==> config.mk <==
export PLATFORM = asap7
export DESIGN_NAME = ddr_score_keeper
export DESIGN_NICKNAME = d
export VERILOG_FILES = /design/src/rtl/ddr_score_keeper.sv
export SDC_FILE = /design/constraint.sdc
export NUM_CORES = 1
export LEC_CHECK = 0
export BUFFER_PORTS_ARGS = -buffer_cell BUFx4_ASAP7_75t_R
export CAP_MARGIN = 0
export CORE_ASPECT_RATIO = 2
export CORE_UTILIZATION = 53
export CORNER = TC
export CTS_CLUSTER_SIZE = 8
export DETAILED_ROUTE_END_ITERATION = 7
export HOLD_SLACK_MARGIN = 12.0
export PLACE_DENSITY = 0.88
export SYNTH_ARGS = -nofsm -noshare
export SYNTH_HDL_FRONTEND = slang
export SYNTH_SLANG_ARGS = --single-unit
==> constraint.sdc <==
# times in ps, capacitances in fF
create_clock -name clk -period 590 [get_ports clk]
set_input_delay 88.5 -clock clk [delete_from_list [all_inputs] [get_ports clk]]
set_output_delay 88.5 -clock clk [all_outputs]
set_load 10 [all_outputs]
==> src/rtl/ddr_score_keeper.sv <==
// Score keeper for the DDR game: turns per-arrow hit/miss judgements into BCD score,
// combo, best combo and miss count, and runs the IDLE/PLAY/OVER game-state machine.
module ddr_score_keeper #(
    parameter int MISS_LIMIT = 10,
    parameter int COMBO_T1   = 10,
    parameter int COMBO_T2   = 30
) (
    input  logic        clk,
    input  logic        rst_n,
    input  logic        start,
    input  logic        judge_valid,
    input  logic        correct_input,
    output logic [15:0] score_bcd,
    output logic [7:0]  combo_bcd,
    output logic [7:0]  max_combo_bcd,
    output logic [6:0]  miss_count,
    output logic        playing,
    output logic        game_over
);

    typedef enum logic [1:0] {IDLE, PLAY, OVER} state_t;

    state_t      state, state_next;
    logic [15:0] score_next;
    logic [7:0]  combo_next;
    logic [7:0]  max_combo_next;
    logic [6:0]  miss_next;
    logic [6:0]  combo_bin;
    logic [1:0]  points;

    // Four-digit BCD add of a small increment; any carry out of the thousands digit pins at 9999.
    function automatic logic [15:0] bcd_add_sat(input logic [15:0] a, input logic [1:0] pts);
        logic [15:0] r;
        logic [4:0]  d;
        logic        carry;
        r     = '0;
        carry = 1'b0;
        for (int i = 0; i < 4; i++) begin
            d = {1'b0, a[i*4 +: 4]} + {4'd0, carry} + ((i == 0) ? {3'd0, pts} : 5'd0);
            if (d > 5'd9) begin
                r[i*4 +: 4] = 4'(d - 5'd10);
                carry       = 1'b1;
            end else begin
                r[i*4 +: 4] = d[3:0];
                carry       = 1'b0;
            end
        end
        if (carry)
            r = 16'h9999;
        return r;
    endfunction

    function automatic logic [7:0] bcd_inc_sat(input logic [7:0] a);
        if (a == 8'h99)
            return a;
        else if (a[3:0] == 4'd9)
            return {a[7:4] + 4'd1, 4'd0};
        else
            return {a[7:4], a[3:0] + 4'd1};
    endfunction

    function automatic logic [6:0] bcd_to_bin(input logic [7:0] a);
        return 7'(a[7:4]) * 7'd10 + 7'(a[3:0]);
    endfunction

    assign combo_bin = bcd_to_bin(combo_bcd);

    always_comb begin
        points = 2'd3;
        if (combo_bin < 7'(COMBO_T1))
            points = 2'd1;
        else if (combo_bin < 7'(COMBO_T2))
            points = 2'd2;
    end

    // start outranks any judgement in the same cycle, in every state.
    always_comb begin
        state_next     = state;
        score_next     = score_bcd;
        combo_next     = combo_bcd;
        max_combo_next = max_combo_bcd;
        miss_next      = miss_count;
        if (start) begin
            state_next     = PLAY;
            score_next     = '0;
            combo_next     = '0;
            max_combo_next = '0;
            miss_next      = '0;
        end else begin
            case (state)
                PLAY: begin
                    if (judge_valid) begin
                        if (correct_input) begin
                            score_next = bcd_add_sat(score_bcd, points);
                            combo_next = bcd_inc_sat(combo_bcd);
                            // BCD codes order the same as their decimal values.
                            if (combo_next > max_combo_bcd)
                                max_combo_next = combo_next;
                        end else begin
                            combo_next = '0;
                            miss_next  = miss_count + 7'd1;
                            if (miss_next == 7'(MISS_LIMIT))
                                state_next = OVER;
                        end
                    end
                end
                IDLE, OVER: ;
                default: state_next = IDLE;
            endcase
        end
    end

    always_ff @(posedge clk or negedge rst_n) begin
        if (!rst_n) begin
            state         <= IDLE;
            score_bcd     <= '0;
            combo_bcd     <= '0;
            max_combo_bcd <= '0;
            miss_count    <= '0;
        end else begin
            state         <= state_next;
            score_bcd     <= score_next;
            combo_bcd     <= combo_next;
            max_combo_bcd <= max_combo_next;
            miss_count    <= miss_next;
        end
    end

    assign playing   = (state == PLAY);
    assign game_over = (state == OVER);

endmodule

Word level (Yosys, flattened, before mapping):

Cells that the tools add are included.

* output and inout port bits: 41
* bits of input ports: 5
* flip-flop bits (word level): 41

* equality and inequality tests: 10
* muxes and demuxes: 55
* reduce and logical (&&, ||, !) cells: 11
* multipliers: 1
* order comparisons: 7
* add/subtract/negate cells: 12

Operators by type and width (number)
* $mux W8: 15
* $mux W16: 5
* $mux W7: 4
* $mux W1: 21
* $gt A5 B4 Y1 const B: 4
* $mux W4: 4
* $sub A4 B4 Y4 const B: 4
* $add A4 B1 Y5: 3
* $mux W2: 5
* $add A4 B1 Y4 const B: 2
* $eq A8 B8 Y1 const B: 1
* $gt A8 B8 Y1: 1
* $reduce_and A4 Y1: 2
* $reduce_bool A2 Y1: 4
* $add A7 B1 Y7 const B: 1
* $add A7 B4 Y7: 1
* $eq A7 B4 Y1 const B: 1
* $lt A7 B4 Y1 const B: 1
* $lt A7 B5 Y1 const B: 1
* $mul A4 B3 Y6 const B: 1
* $ne A3 B3 Y1 const B: 2
* $reduce_and A3 Y1: 2
* $add A4 B2 Y5: 1
* $eq A4 B4 Y1 const B: 1
* other kinds (8): 9

Logic depth before layout (Yosys ltp):

Gate-level depths: netlist of run 1.

* word-level depth: 38
* depth in mapped cells: 19
* depth with buffers taken out: 16

Least setup slack after synthesis of run 1:

Ideal clock, no wire load.

* path kind: register to register
* start point: reg combo_bcd[4]
* end point: reg score_bcd[0]
* path slack: -65.5 ps
* library setup time: 28.4 ps
* arrival: 627.1 ps
* path buffers: 3
* cell stages (with the launch flop): 20
* cells stage by stage: DFFASRHQNx1 BUFx3 OR2x2 FAx1 FAx1 XOR2x2 XNOR2x2 XNOR2x2 AND2x2 OAI21x1 FAx1 BUFx2 NAND2x1 AO21x1 AO21x1 AO21x1 AO21x1 AO21x1 BUFx3 OAI21x1

* longest elaborated chain between the ends: 38
* elaborated cells between the ends (all ways): 41
* those cells by class: 6 x add/sub; 1 x mul; 6 x order compare; 28 x mux

RTL lines
* start: declaration: line 14 `output logic [7:0] combo_bcd,`
* start signal: assignment: line 123 `combo_bcd <= combo_next;`
* $mul A4 B3 Y6 (*): line 63 `return 7'(a[7:4]) * 7'd10 + 7'(a[3:0]);`
* $add A7 B4 Y7 (*): line 63
* $lt A7 B5 Y1: line 72 `else if (combo_bin < 7'(COMBO_T2))`
* $mux W1: line 72
* $mux W2 (*): line 70 `if (combo_bin < 7'(COMBO_T1))`
* $add A4 B2 Y5 (*): line 39 `d = {1'b0, a[i*4 +: 4]} + {4'd0, carry} + ((i == 0) ? {3'd0, pts} : 5'd0);`
* $gt A5 B4 Y1: line 40 `if (d > 5'd9) begin`
* $mux W1: line 40
* [... 22 more ...]
* $mux W1: line 92 `if (judge_valid) begin`
* $mux W1: line 90 `case (state)`
* $mux W1: line 83 `if (start) begin`
* $mux W16 (*): line 48 `if (carry)`
* $mux W16 (*): line 93 `if (correct_input) begin`
* $mux W16 (*): line 92
* $mux W16 (*): line 90
* $mux W16 (*): line 83
* end signal: assignment: line 122 `score_bcd <= score_next;`
* end: declaration: line 13 `output logic [15:0] score_bcd,`

Mark *: on every way between the ends. The rest lies on a longest branch, timed or not. The select of a mux whose other input is x is not followed.
A chain may end at the register's enable or synchronous reset.

Worst setup path in the final report of run 1:

Ends and elaborated chain as after synthesis.

==> results.md, run 1 <==
| Quantity | Reported |
|---|---|
| Effective utilization at floorplan | 54.6% |
| Yosys cell types | 41 |
| Setup repair after global routing missed its margin | yes |
| Fraction of synthesized cell area in xor and xnor cells | 6.46% |
| Number of hold-slack violations in the final timing report | 0 |
| Largest net degree at the start of global routing | 42 |
| Quantity of I/O buffers inserted on ports | 45 |
| DRT M2 WL | 259 µm |
| Reported net switching power | 0.0462 mW |
| Highest net fanout along the worst path | 7 |
| Failing checks | setup timing |
| Worst hold-check path type | in -> async |
| Fraction of power consumed by sequential logic | 36.6% |
| Type of element launching the critical path | flop |
| Diodes inserted | 0 |
| Number of nets still failing antenna checks after routing | 0 |
| Ports placed on the boundary | 46 |
| Total CTS buffers | 5 |
| Leakage power total | 51.4 nW |
| Skew final | 3.96 ps |
| Area leader, netlist | DFFASRHQNx1 |
| Length of the first detailed-routing pass in iterations | 4 |
| Number of nets in the finished design | 429 |
| Worst path setup slack after routing | -8.77 ps |
| Status | finished with violations |
| Global-route wire length before repair | 1520 µm |
| Sw Ratio | 35.3% |
| Clock slew at the register clock pins of the worst setup and hold paths | 25 ps |
| Global route total overflow | 0 |
| Endpoint arrival time on the critical path | 637 ps |
| Violation count after the first detailed-routing iteration | 83 |
| Power consumption | 0.131 mW |
| Most repeated cell in the gate-level netlist after synthesis | INVx1 |
| Adder-cell share of the synthesized area | 1.44% |
| Fin crit share | 101% |
| Largest cells by area after synthesis | DFFASRHQNx1, AO21x1, XNOR2x2 |
| Peak supply drop | 1.05 mV |
| Final number of setup-violating endpoints | 8 |
| Pint | 0.0847 mW |
| Maximum number of buffers from clock root to sink | 2 |
| Sequential area share after synthesis | 36.6% |
| Share of async-settable or async-resettable flops after synthesis | 100% |
| Number of placement rows | 46 |
| Routability congestion estimate | 0.544 |
| Routed wl M3 | 573 µm |
| Synthesis Warnings | 1 |
| Critical path startpoint | combo_bcd[4] |
| Achievable Freq | 1670 MHz |
| Capturing point of the worst reg2reg path | score_bcd[0] |
| Critical register-to-register path startpoint | combo_bcd[4] |
| Sort of element at the end of the critical path | flop |
| Start-to-end type of the worst setup path | reg -> reg |
| Last element of the critical path | score_bcd[0] |
| Required time at the worst-slack endpoint | 628 ps |
| Synthesized-area fraction occupied by ao, oa, aoi and oai cells | 24.9% |
| Fraction of post-synthesis cell area in the top cell type by area | 36.6% |
| Wire per inst | 1.86 µm |
| Main combinational cell family by area after synthesis | compound AO/OA/AOI/OAI gates |
| TritonCTS clock tree | done |
| Die Y-Extent | 14.7 µm |
| Mean number of vias per cell | 6.79 |
| Minimum period implied by the final worst setup slack | 599 ps |
| Worst slew margin relative to its limit | 55.4% |
| Number of maximum-capacitance violations | 0 |
| Part of the power in the clock network | 44.5% |
| Number of instances in the synthesized netlist | 324 |
| Portion of total power attributed to combinational logic | 18.9% |
| Vias in the first global route | 3256 |
| Total Routed Length | 955 µm |
| Core area | 77.8 µm² |
| Pwr Density | 2450 mW/mm² |
| Worst-skew pair later-pin latency | 58 ps |
| Synthesis-stage register bit count | 41 |
| Total number of vias | 3490 |
| Worst-case register-to-register setup slack | -9 ps |
| Post-DP HPWL | 734 µm |
| Number of max-slew violations in the final report | 0 |
| Buffer type at the clock tree root | BUFx4 |
| Area fraction in and, or, nand and nor cells after synthesis | 22.5% |
| Combined global-route utilization of all metal layers | 9.84% |
| Die extent in x | 8.33 µm |
| M4 wirelength from detailed routing | 85 µm |
| Avg Inst Size Synth | 0.131 µm² |
| Post-route DRC violation count | 0 |
| Num Clock Sinks | 41 |
| Growth of design area from synthesis to finish | 25.9% |
| Setup TNS | -54.9 ps |
| CTS H-Tree Depth | 2 |
| Top_reg_cell synth | DFFASRHQNx1 |
| Worst R2R Path Depth | 18 |
| Setup WS pre-CTS | -23.2 ps |
| Worst-Margin Slew | 143 ps |
| Area of the die | 122 µm² |
| Share of post-route cells with drive strength above 1 | 37.0% |
| Leading post-synthesis cells by instance count | INVx1, DFFASRHQNx1, AO21x1, AND3x1 |
| Mapped cell area | 42.5 µm² |
sequential cells by signal, summed over array words and instances, names as in the netlist:
signal         cells
combo_bcd          8
max_combo_bcd      8
miss_count         7
score_bcd         16
state              2
cell families (layout without fill, tap and decap cells):
kind of cell / Yosys count / after routing
compound gates: 95 / 95
xor+xnor: 17 / 17
fa+ha+maj: 3 / 3
buf+inv: 63 / 121
flops: 41 / 41
other cells: 1 / 41
simple gates: 104 / 104
final cells by class:
type	count	area (µm²)
Multi-Input combinational cell	219	23.6
Tap cell	92	2.68
Inverter	49	2.25
Timing Repair Buffer	64	6.55
Sequential cell	41	15.5
Clock inverter	1	0.102
Tie cell	41	1.79
Fill cell	435	24.3
Clock buffer	7	0.889
metrics by stage:
| step | instance area (µm²) | util, % | instances | hold WS (ps) |
|---|---|---|---|---|
| floorplan | 44.4 | - | 364 | 67.3 |
| global placement | 51.7 | 66.5 | 501 | 71.8 |
| detailed placement | 51.7 | 66.5 | 501 | 71.7 |
| CTS | 53.2 | 68.4 | 513 | 45.4 |
| global route | 53.5 | 68.7 | 514 | 43.3 |
| finish | 53.5 | 68.7 | 514 | 42.6 |
critical path: stages (launching register included):
cell	delay, ps
DFFASRHQNx1	68
OR2x2	31
FAx1	29
FAx1	36
XOR2x2	45
XNOR2x2	36
XNOR2x2	30
AND2x4	21
OAI21x1	15
FAx1	53
BUFx3	27
NAND2x1	9
AO21x1	25
AO21x2	31
AO21x2	31
AO21x2	33
AO21x1	26
BUFx6f	23
OAI21x1	9
power by group through the flow:
stage                     logic (mW)  registers [mW]  clock network, mW
final                         0.0247          0.0480             0.0583
after global routing          0.0257          0.0480             0.0612
after CTS                     0.0245          0.0480             0.0590
after detailed placement      0.0234          0.0495                  0
after global placement        0.0232          0.0495                  0
after floorplan               0.0185          0.0492                  0
cells in the final DEF (no fill, tap or decap), types with 2 or more instances in the layout:
cell and n:
AO221x1 2, OR4x1 7, AND4x1 3, NAND2x1 11
AO21x2 4, NOR2x1 7, BUFx6f 5, TIEHIx1 41
FAx1 3, XOR2x2 2, OR2x2 13, AO32x1 12
DFFASRHQNx1 41, OAI21x1 13, OR3x1 17, OA21x2 11
INVx1 44, BUFx4 50, BUFx3 14, AND5x1 3
AND2x2 16, XNOR2x2 14, OA211x2 4, AND3x1 19
OR5x1 3, AO32x2 7, AO21x1 26, INVx2 4
AOI21x1 8, AO221x2 2
worst min-delay path by stage:
stage / endpoint / slack (ps) / depth (start not counted) / from
2_1_floorplan: combo_bcd[0] / 67 / 0 / rst_n
3_3_place_gp: score_bcd[15] / 72 / 1 / score_bcd[15]
3_5_place_dp: score_bcd[15] / 72 / 1 / score_bcd[15]
4_1_cts: score_bcd[1] / 45 / 1 / rst_n
5_1_grt: score_bcd[1] / 43 / 1 / rst_n
6_report: score_bcd[5] / 43 / 1 / rst_n
repair_timing:
action                                 CTS  global route
endpoints found under the hold margin    0             0
gates cloned                             0             0
pin swaps                                6             4
gates resized for setup                  1             3
hold buffers                             0             0
setup endpoints to repair               16            16
setup buffers                            4             1
routing by layer:
metal	track usage (%)	share of wire (%)	up-vias
M1	-	-	1282
M2	16.7	27	1923
M3	24.7	60	244
M4	2.21	8.9	41
M5	3.35	3.8	0
M6	0	0	0
M7	0	0	-
Note: power is estimated with default switching activity, not from simulation.
==> run 2, diff against run 1 <==
==> constraint.sdc (replaced) <==
# times in ps, capacitances in fF
create_clock -name clk -period 590 [get_ports clk]
set_input_delay 29.5 -clock clk [delete_from_list [all_inputs] [get_ports clk]]
set_output_delay 29.5 -clock clk [all_outputs]
set_load 10 [all_outputs]
==> run 2 against run 1 <==
Effect of this change:
- the run still ends with setup timing unresolved
- count of clock-buffer cells in the layout unchanged
- clock power about the same
- sequential share of layout area decreased by 0.24 points
- utilization increased by 0.56 points
- routed wire length increased by 0.31%
- total power increased by 0.36%
- first-iteration DRC count decreased by 2.4%
- cell area increased by 0.82%
- die area unchanged
==> results.md, run 2 (synthesis results as in run 1) <==
| Quantity | Reported | Change |
|---|---|---|
| Status | finished with violations |  |
| Failing checks | setup timing |  |
| Number of maximum-capacitance violations | 0 | unchanged |
| Required time at the worst-slack endpoint | 629 ps | about the same |
| Worst-skew pair later-pin latency | 58 ps | about the same |
| Highest net fanout along the worst path | 7 | unchanged |
| Total placed cells including tap cells | 501 | unchanged |
| Diodes inserted | 0 | unchanged |
| Power consumption | 0.131 mW | +0.36% |
| Registers with the highest flip-flop counts | score_bcd (16), combo_bcd (8), max_combo_bcd (8) |  |
| Number of nets in the finished design | 435 | +1.4% |
| Wire per inst | 1.84 µm | -0.84% |
| Quantity of I/O buffers inserted on ports | 45 | unchanged |
| Number of nets still failing antenna checks after routing | 0 | unchanged |
| Routability congestion estimate | 0.544 | unchanged |
| Mean number of vias per cell | 6.77 | -0.36% |
| Commonest cells after routing, fill and taps aside | BUFx4, INVx1, DFFASRHQNx1, TIEHIx1, AO21x1 |  |
| Total number of vias | 3518 | +0.80% |
| Share of post-route cells with drive strength above 1 | 37.9% | +0.88 points |
| Fillers | 429 | -1.4% |
| Worst hold-check path type | in -> reg |  |
| Worst-case register-to-register setup slack | -9 ps | about the same |
| Stages on worst setup path | 18 | unchanged |
| Core area | 77.8 µm² | unchanged |
| Worst slew margin relative to its limit | 40.9% | -15 points |
| Total Routed Length | 958 µm | +0.31% |
| Vias in the first global route | 3304 | +1.5% |
| Clock slew at the register clock pins of the worst setup and hold paths | 27 ps | +2 ps |
| Effective utilization at floorplan | 54.6% | unchanged |
| Final Instance Count excl. Fillers | 520 | +1.2% |
| CTS H-Tree Depth | 2 | unchanged |
| Number of hold-slack violations in the final timing report | 0 | unchanged |
| Total CTS buffers | 5 | unchanged |
| Number of placement rows | 46 | unchanged |
| Achievable Freq | 1670 MHz | about the same |
| Instance count along the most critical hold path | 4 |  |
| Peak supply drop | 1.05 mV | -0.12% |
| Combined global-route utilization of all metal layers | 9.94% | +0.10 points |
| TritonCTS clock tree | done |  |
| Start-to-end type of the worst setup path | reg -> reg |  |
| Worst path setup slack after routing | -8.86 ps | -0.0887 ps |
| Ports placed on the boundary | 46 | unchanged |
| Endpoint arrival time on the critical path | 638 ps | about the same |
| Maximum number of buffers from clock root to sink | 2 | unchanged |
| Global-route wire length before repair | 1530 µm | +1.1% |
| Final number of setup-violating endpoints | 8 | unchanged |
| Leakage power total | 51.9 nW | +1.1% |
| Growth of design area from synthesis to finish | 26.9% |  |
| Buffers & Inverters on Critical Path | 2 | unchanged |
| Post-DP HPWL | 734 µm | unchanged |
| Num Clock Sinks | 41 | unchanged |
| Crit-path cells | OR2x2, FAx1, FAx1, XOR2x2, XNOR2x2, XNOR2x2, AND2x4, OAI21x1, FAx1, BUFx3, NAND2x1, AO21x1, AO21x2, AO21x2, AO21x2, AO21x1, BUFx6f, OAI21x1 |  |
| Gate family responsible for the most delay along the worst path | compound AO/OA/AOI/OAI gates |  |
| Sort of element at the end of the critical path | flop |  |
| Die Y-Extent | 14.7 µm | unchanged |
| Skew final | 3.64 ps | -0.321 ps |
| Length of the first detailed-routing pass in iterations | 3 | -1 |
| Number of max-slew violations in the final report | 0 | unchanged |
| Worst-Margin Slew | 189 ps | +46.4 ps |
| Max reg flops | 16 | unchanged |
| Type of element launching the critical path | flop |  |
| Largest net degree at the start of global routing | 42 | unchanged |
| Die extent in x | 8.33 µm | unchanged |
| Pwr Density | 2440 mW/mm² | -0.45% |
| Area of the die | 122 µm² | unchanged |
| Violation count after the first detailed-routing iteration | 81 | -2.4% |
| Setup repair after global routing missed its margin | yes |  |
| Register bank with the most flops | score_bcd |  |
| Leading cell type in the layout, fill and taps excluded | BUFx4 |  |
| Post-route DRC violation count | 0 | unchanged |
| Buffer type at the clock tree root | BUFx4 |  |
| Minimum period implied by the final worst setup slack | 599 ps | +0.0887 ps |
| Global route total overflow | 0 | unchanged |
| Slowest stage cell on the critical path | DFFASRHQNx1 |  |
| Fin crit share | 102% | about the same |
| Worst R2R Path Depth | 18 | unchanged |
| Maximum cell stage delay along the critical path | 67 ps | about the same |
==> run 2: cell count changes in the layout (fill, tap and decap cells not counted), sizes merged <==
cell | before | now
BUF | 71 | 77
==> run 2: what timing repair did <==
| item | in CTS | in global routing |
|---|---|---|
| setup buffers | 4 | 1 |
| hold endpoints to repair | 51 | 0 |
| setup endpoints to repair | 16 | 16 |
| pin swaps | 6 | 4 |
| gates resized for setup | 1 | 3 |
| hold buffers | 6 | 0 |
==> run 2: area by class of cell <==
cell class                      instances  area [µm²]  area share [%]
Timing Repair Buffer                   70        6.98            13.0
Sequential cell                        41        15.5            28.8
Inverter                               49        2.25            4.17
Tie cell                               41        1.79            3.33
Tap cell                               92        2.68            4.98
Multi-Input combinational cell        219        23.6            43.9
Clock inverter                          1       0.102           0.189
Clock buffer                            7       0.889            1.65
==> run 2: layer usage <==
metal | vias up | track usage, % | wire, µm
M6 | 0 | 0 | 0
M2 | 1949 | 16.7 | 260
M5 | 0 | 3.35 | 36
M7 | - | 0 | 0
M3 | 234 | 25.1 | 580
M4 | 41 | 2.28 | 81
M1 | 1294 | - | -
==> run 2: tightest hold or removal path, cell delays in order <==
cell,delay [ps]
BUFx4,21
OR4x1,24
NAND2x1,10
AND3x1,17
==> run 2: through the flow <==
| step | hold WS (ps) | TNS [ps] | instance area [µm²] | setup slack, ps | util (%) |
|---|---|---|---|---|---|
| floorplan | 8.34 | -485 | 44.4 | -42.4 | - |
| global placement | 51.7 | -130 | 51.7 | -13.4 | 66.5 |
| detailed placement | 51.7 | -274 | 51.7 | -23.2 | 66.5 |
| CTS | 24.3 | -21.5 | 53.7 | -4.41 | 69.0 |
| global route | 23.9 | -240 | 53.9 | -24.1 | 69.3 |
| finish | 25.7 | -57.1 | 53.9 | -8.86 | 69.3 |
==> run 2: path summary, 6_finish.rpt <==
kind / start / to
max in group asynchronous: rst_n / miss_count[2]
setup reg to reg: combo_bcd[4] / score_bcd[4]
setup / recovery: combo_bcd[4] / score_bcd[4]
hold reg to reg: score_bcd[15] / score_bcd[15]
min in group asynchronous: rst_n / score_bcd[2]
hold / removal: correct_input / miss_count[0]
==> run 2: report_power, final <==
part	leakage, nW	switching [mW]	total (mW)	internal (mW)
Sequential	5.87	0.00108	0.0480	0.0469
Clock	1.27	0.0291	0.0583	0.0292
Combinational	44.8	0.0161	0.0251	0.00895
==> run 3, diff against run 2 <==
- CORE_UTILIZATION: 53 -> 54
- CTS_BUF_LIST: default -> BUFx8_ASAP7_75t_R
- PLACE_DENSITY: 0.88 -> 0.89
- SLEW_MARGIN: default -> 15
==> run 3 against run 2 <==
Effect of this change:
- die area shrank 1.5%
- count of clock-buffer cells in the layout shrank 2
- the flow still finishes with violations (setup timing)
- sequential power is essentially flat
- clock skew shrank 0.53 ps
- utilization grew 0.79 points
- maximum frequency grew 0.59%
- routed wire length shrank 11%
- register-to-register slack gained 4 ps
- global-route usage shrank 1.1 points
- total power grew 3.3%
- final cell count shrank 0.38%
==> results.md, run 3 (synthesis results as in run 1) <==
| Quantity | Reported | Change |
|---|---|---|
| Start-to-end type of the worst setup path | reg -> reg |  |
| Largest net degree at the start of global routing | 42 | unchanged |
| Vias in the first global route | 3106 | -6.0% |
| Leading cell type in the layout, fill and taps excluded | BUFx4 |  |
| Clock slew at the register clock pins of the worst setup and hold paths | 18 ps | -9 ps |
| Max reg flops | 16 | unchanged |
| Area occupied by multi-input gates | 23.8 µm² | +0.68% |
| Effective utilization at floorplan | 55.0% | +0.47 points |
| Setup repair after global routing missed its margin | yes |  |
| Register bank with the most flops | score_bcd |  |
| M2 usage in global routing | 18.7% | +1.9 points |
| Buffers & Inverters on Critical Path | 2 | unchanged |
| Post-route DRC violation count | 0 | unchanged |
| Leakage power total | 52.4 nW | +0.82% |
| Maximum number of buffers from clock root to sink | 2 | unchanged |
| Fillers | 436 | +1.6% |
| Fin crit share | 101% | -0.59 points |
| Die Y-Extent | 14.5 µm | -0.81% |
| Highest net fanout along the worst path | 7 | unchanged |
| Slowest stage cell on the critical path | DFFASRHQNx1 |  |
| Pwr Density | 2510 mW/mm² | +3.1% |
| Hold slack final | 7.24 ps | -18.5 ps |
| Power consumption | 0.136 mW | +3.3% |
| Minimum period implied by the final worst setup slack | 595 ps | -3.51 ps |
| Ports placed on the boundary | 46 | unchanged |
| Number of nets still failing antenna checks after routing | 0 | unchanged |
| TritonCTS clock tree | done |  |
| GR M3 Demand/Resource | 19.2% | -5.8 points |
| Maximum cell stage delay along the critical path | 66 ps | about the same |
| Number of nets in the finished design | 433 | -0.46% |
| Achievable Freq | 1680 MHz | +0.59% |
| Failing checks | setup timing |  |
| Growth of design area from synthesis to finish | 27.3% |  |
| Total area of sequential cells | 15.5 µm² | unchanged |
| Global-route wire length before repair | 1370 µm | -10% |
| Routability congestion estimate | 0.529 | -2.8% |
| Total number of vias | 3427 | -2.6% |
| Combined global-route utilization of all metal layers | 8.81% | -1.1 points |
| Worst-skew pair later-pin latency | 49 ps | -9 ps |
| Gate family responsible for the most delay along the worst path | compound AO/OA/AOI/OAI gates |  |
| Required time at the worst-slack endpoint | 619 ps | -9 ps |
| Layer carrying the most global-route usage | M3 |  |
| Diodes inserted | 0 | unchanged |
| Worst hold-check path type | in -> async |  |
| Number of maximum-capacitance violations | 0 | unchanged |
| Length of the first detailed-routing pass in iterations | 4 | +1 |
| Final number of setup-violating endpoints | 10 | +2 |
| Area of the die | 120 µm² | -1.5% |
| Quantity of I/O buffers inserted on ports | 45 | unchanged |
| Crit-path cells | OR2x2, FAx1, FAx1, XOR2x2, XNOR2x2, XNOR2x2, AND2x4, OAI21x1, FAx1, BUFx3, NAND2x1, AO21x1, AO21x2, AO21x2, AO21x2, AO21x1, BUFx6f, OAI21x1 |  |
| Number of placement rows | 46 | unchanged |
| Number of hold-slack violations in the final timing report | 0 | unchanged |
| Num Clock Sinks | 41 | unchanged |
| Mean number of vias per cell | 6.62 | -2.2% |
| Number of max-slew violations in the final report | 0 | unchanged |
| Worst slew margin relative to its limit | 56.9% | +16 points |
| Endpoint arrival time on the critical path | 625 ps | -13 ps |
| Skew final | 3.11 ps | -0.530 ps |
| Worst path setup slack after routing | -5.36 ps | +3.51 ps |
| Sort of element at the end of the critical path | flop |  |
| Violation count after the first detailed-routing iteration | 73 | -9.9% |
| Share of post-route cells with drive strength above 1 | 37.6% | -0.29 points |
| Peak supply drop | 1.08 mV | +3.4% |
| Global routing M4 resource utilization | 2.44% | +0.16 points |
| Buffer type at the clock tree root | BUFx8 |  |
| Wire per inst | 1.65 µm | -10% |
| Post-DP HPWL | 640 µm | -13% |
| Die extent in x | 8.27 µm | -0.71% |
| Type of element launching the critical path | flop |  |
| CTS H-Tree Depth | 2 | unchanged |
| Status | finished with violations |  |
| Total Routed Length | 856 µm | -11% |
| Core area | 77.1 µm² | -0.86% |
| Registers with the highest flip-flop counts | score_bcd (16), combo_bcd (8), max_combo_bcd (8) |  |
| Commonest cells after routing, fill and taps aside | BUFx4, INVx1, DFFASRHQNx1, TIEHIx1, AO21x1 |  |
| Global route total overflow | 0 | unchanged |
| Worst-Margin Slew | 138 ps | -51.1 ps |
| Total CTS buffers | 5 | unchanged |
-- run 3: cell types whose count changed in the layout (fill, tap and decap cells not counted), moves of 4 or more --
cell / change
BUFx2: -5
BUFx3: +4
BUFx4: -5
BUFx8: +4
-- run 3: metrics by stage --
stage | utilization, % | cells | instance area [µm²] | setup slack [ps] | TNS [ps]
6_report | 70.1 | 518 | 54.0 | -5.36 | -42.2
5_1_grt | 70.1 | 518 | 54.0 | -23.6 | -295
4_1_cts | 69.3 | 515 | 53.4 | -1.90 | -11.3
3_5_place_dp | 67.4 | 504 | 52.0 | -17.6 | -176
3_3_place_gp | 67.4 | 504 | 52.0 | -10.2 | -87.4
2_1_floorplan | - | 364 | 44.4 | -42.4 | -485
-- run 3: layout make-up --
cell class,count,share of cell area [%]
well taps,92,4.96
repair buffers,68,12.6
clock buffers,5,1.62
tie cells,41,3.32
multi-input cells,219,44.1
flip-flops and latches,41,28.8
clock inverters,3,0.486
inverters,49,4.16
-- run 3: final timing paths --
path	slack [ps]	startpoint	depth (start not counted)	to
setup / recovery	-5	combo_bcd[4]	18	score_bcd[3]
hold reg to reg	74	score_bcd[15]	1	score_bcd[15]
min in group clk	16	start	2	score_bcd[12]
setup reg to reg	-5	combo_bcd[4]	18	score_bcd[3]
max in group asynchronous	547	rst_n	2	max_combo_bcd[1]
hold / removal	7	rst_n	2	score_bcd[6]
-- run 3: per-layer routing --
| metal | routed length (µm) | vias up |
|---|---|---|
| M7 | 0 | - |
| M6 | 0 | 0 |
| M5 | 16 | 0 |
| M4 | 92 | 32 |
| M3 | 466 | 255 |
| M2 | 281 | 1850 |
| M1 | - | 1290 |
-- run 3: repair_timing --
action | in CTS | in global routing
pin swaps | 3 | 7
hold buffers | 1 | 0
resized for setup | 1 | 4
endpoints found under the setup margin | 13 | 16
hold endpoints to repair | 41 | 0
setup buffers | 2 | 4
cloned | 0 | 0
-- run 3: worst reg2reg max path, delay by kind of cell, from the launching register on --
family                     cells  stage delay, ps
buffers and inverters          2              51
AOI/OAI and AO/OA              7             169
adders and majority gates      3             121
DFF                            1              66
xor gates and xnor gates       3             109
and+or+nand+nor                3              61
-- run 3: power by group --
group / total (mW) / switching, mW / internal (mW)
Combinational: 0.0248 / 0.0160 / 0.00874
Clock: 0.0628 / 0.0313 / 0.0315
Sequential: 0.0482 / 0.00104 / 0.0472
Total: 0.136 / 0.0483 / 0.0874
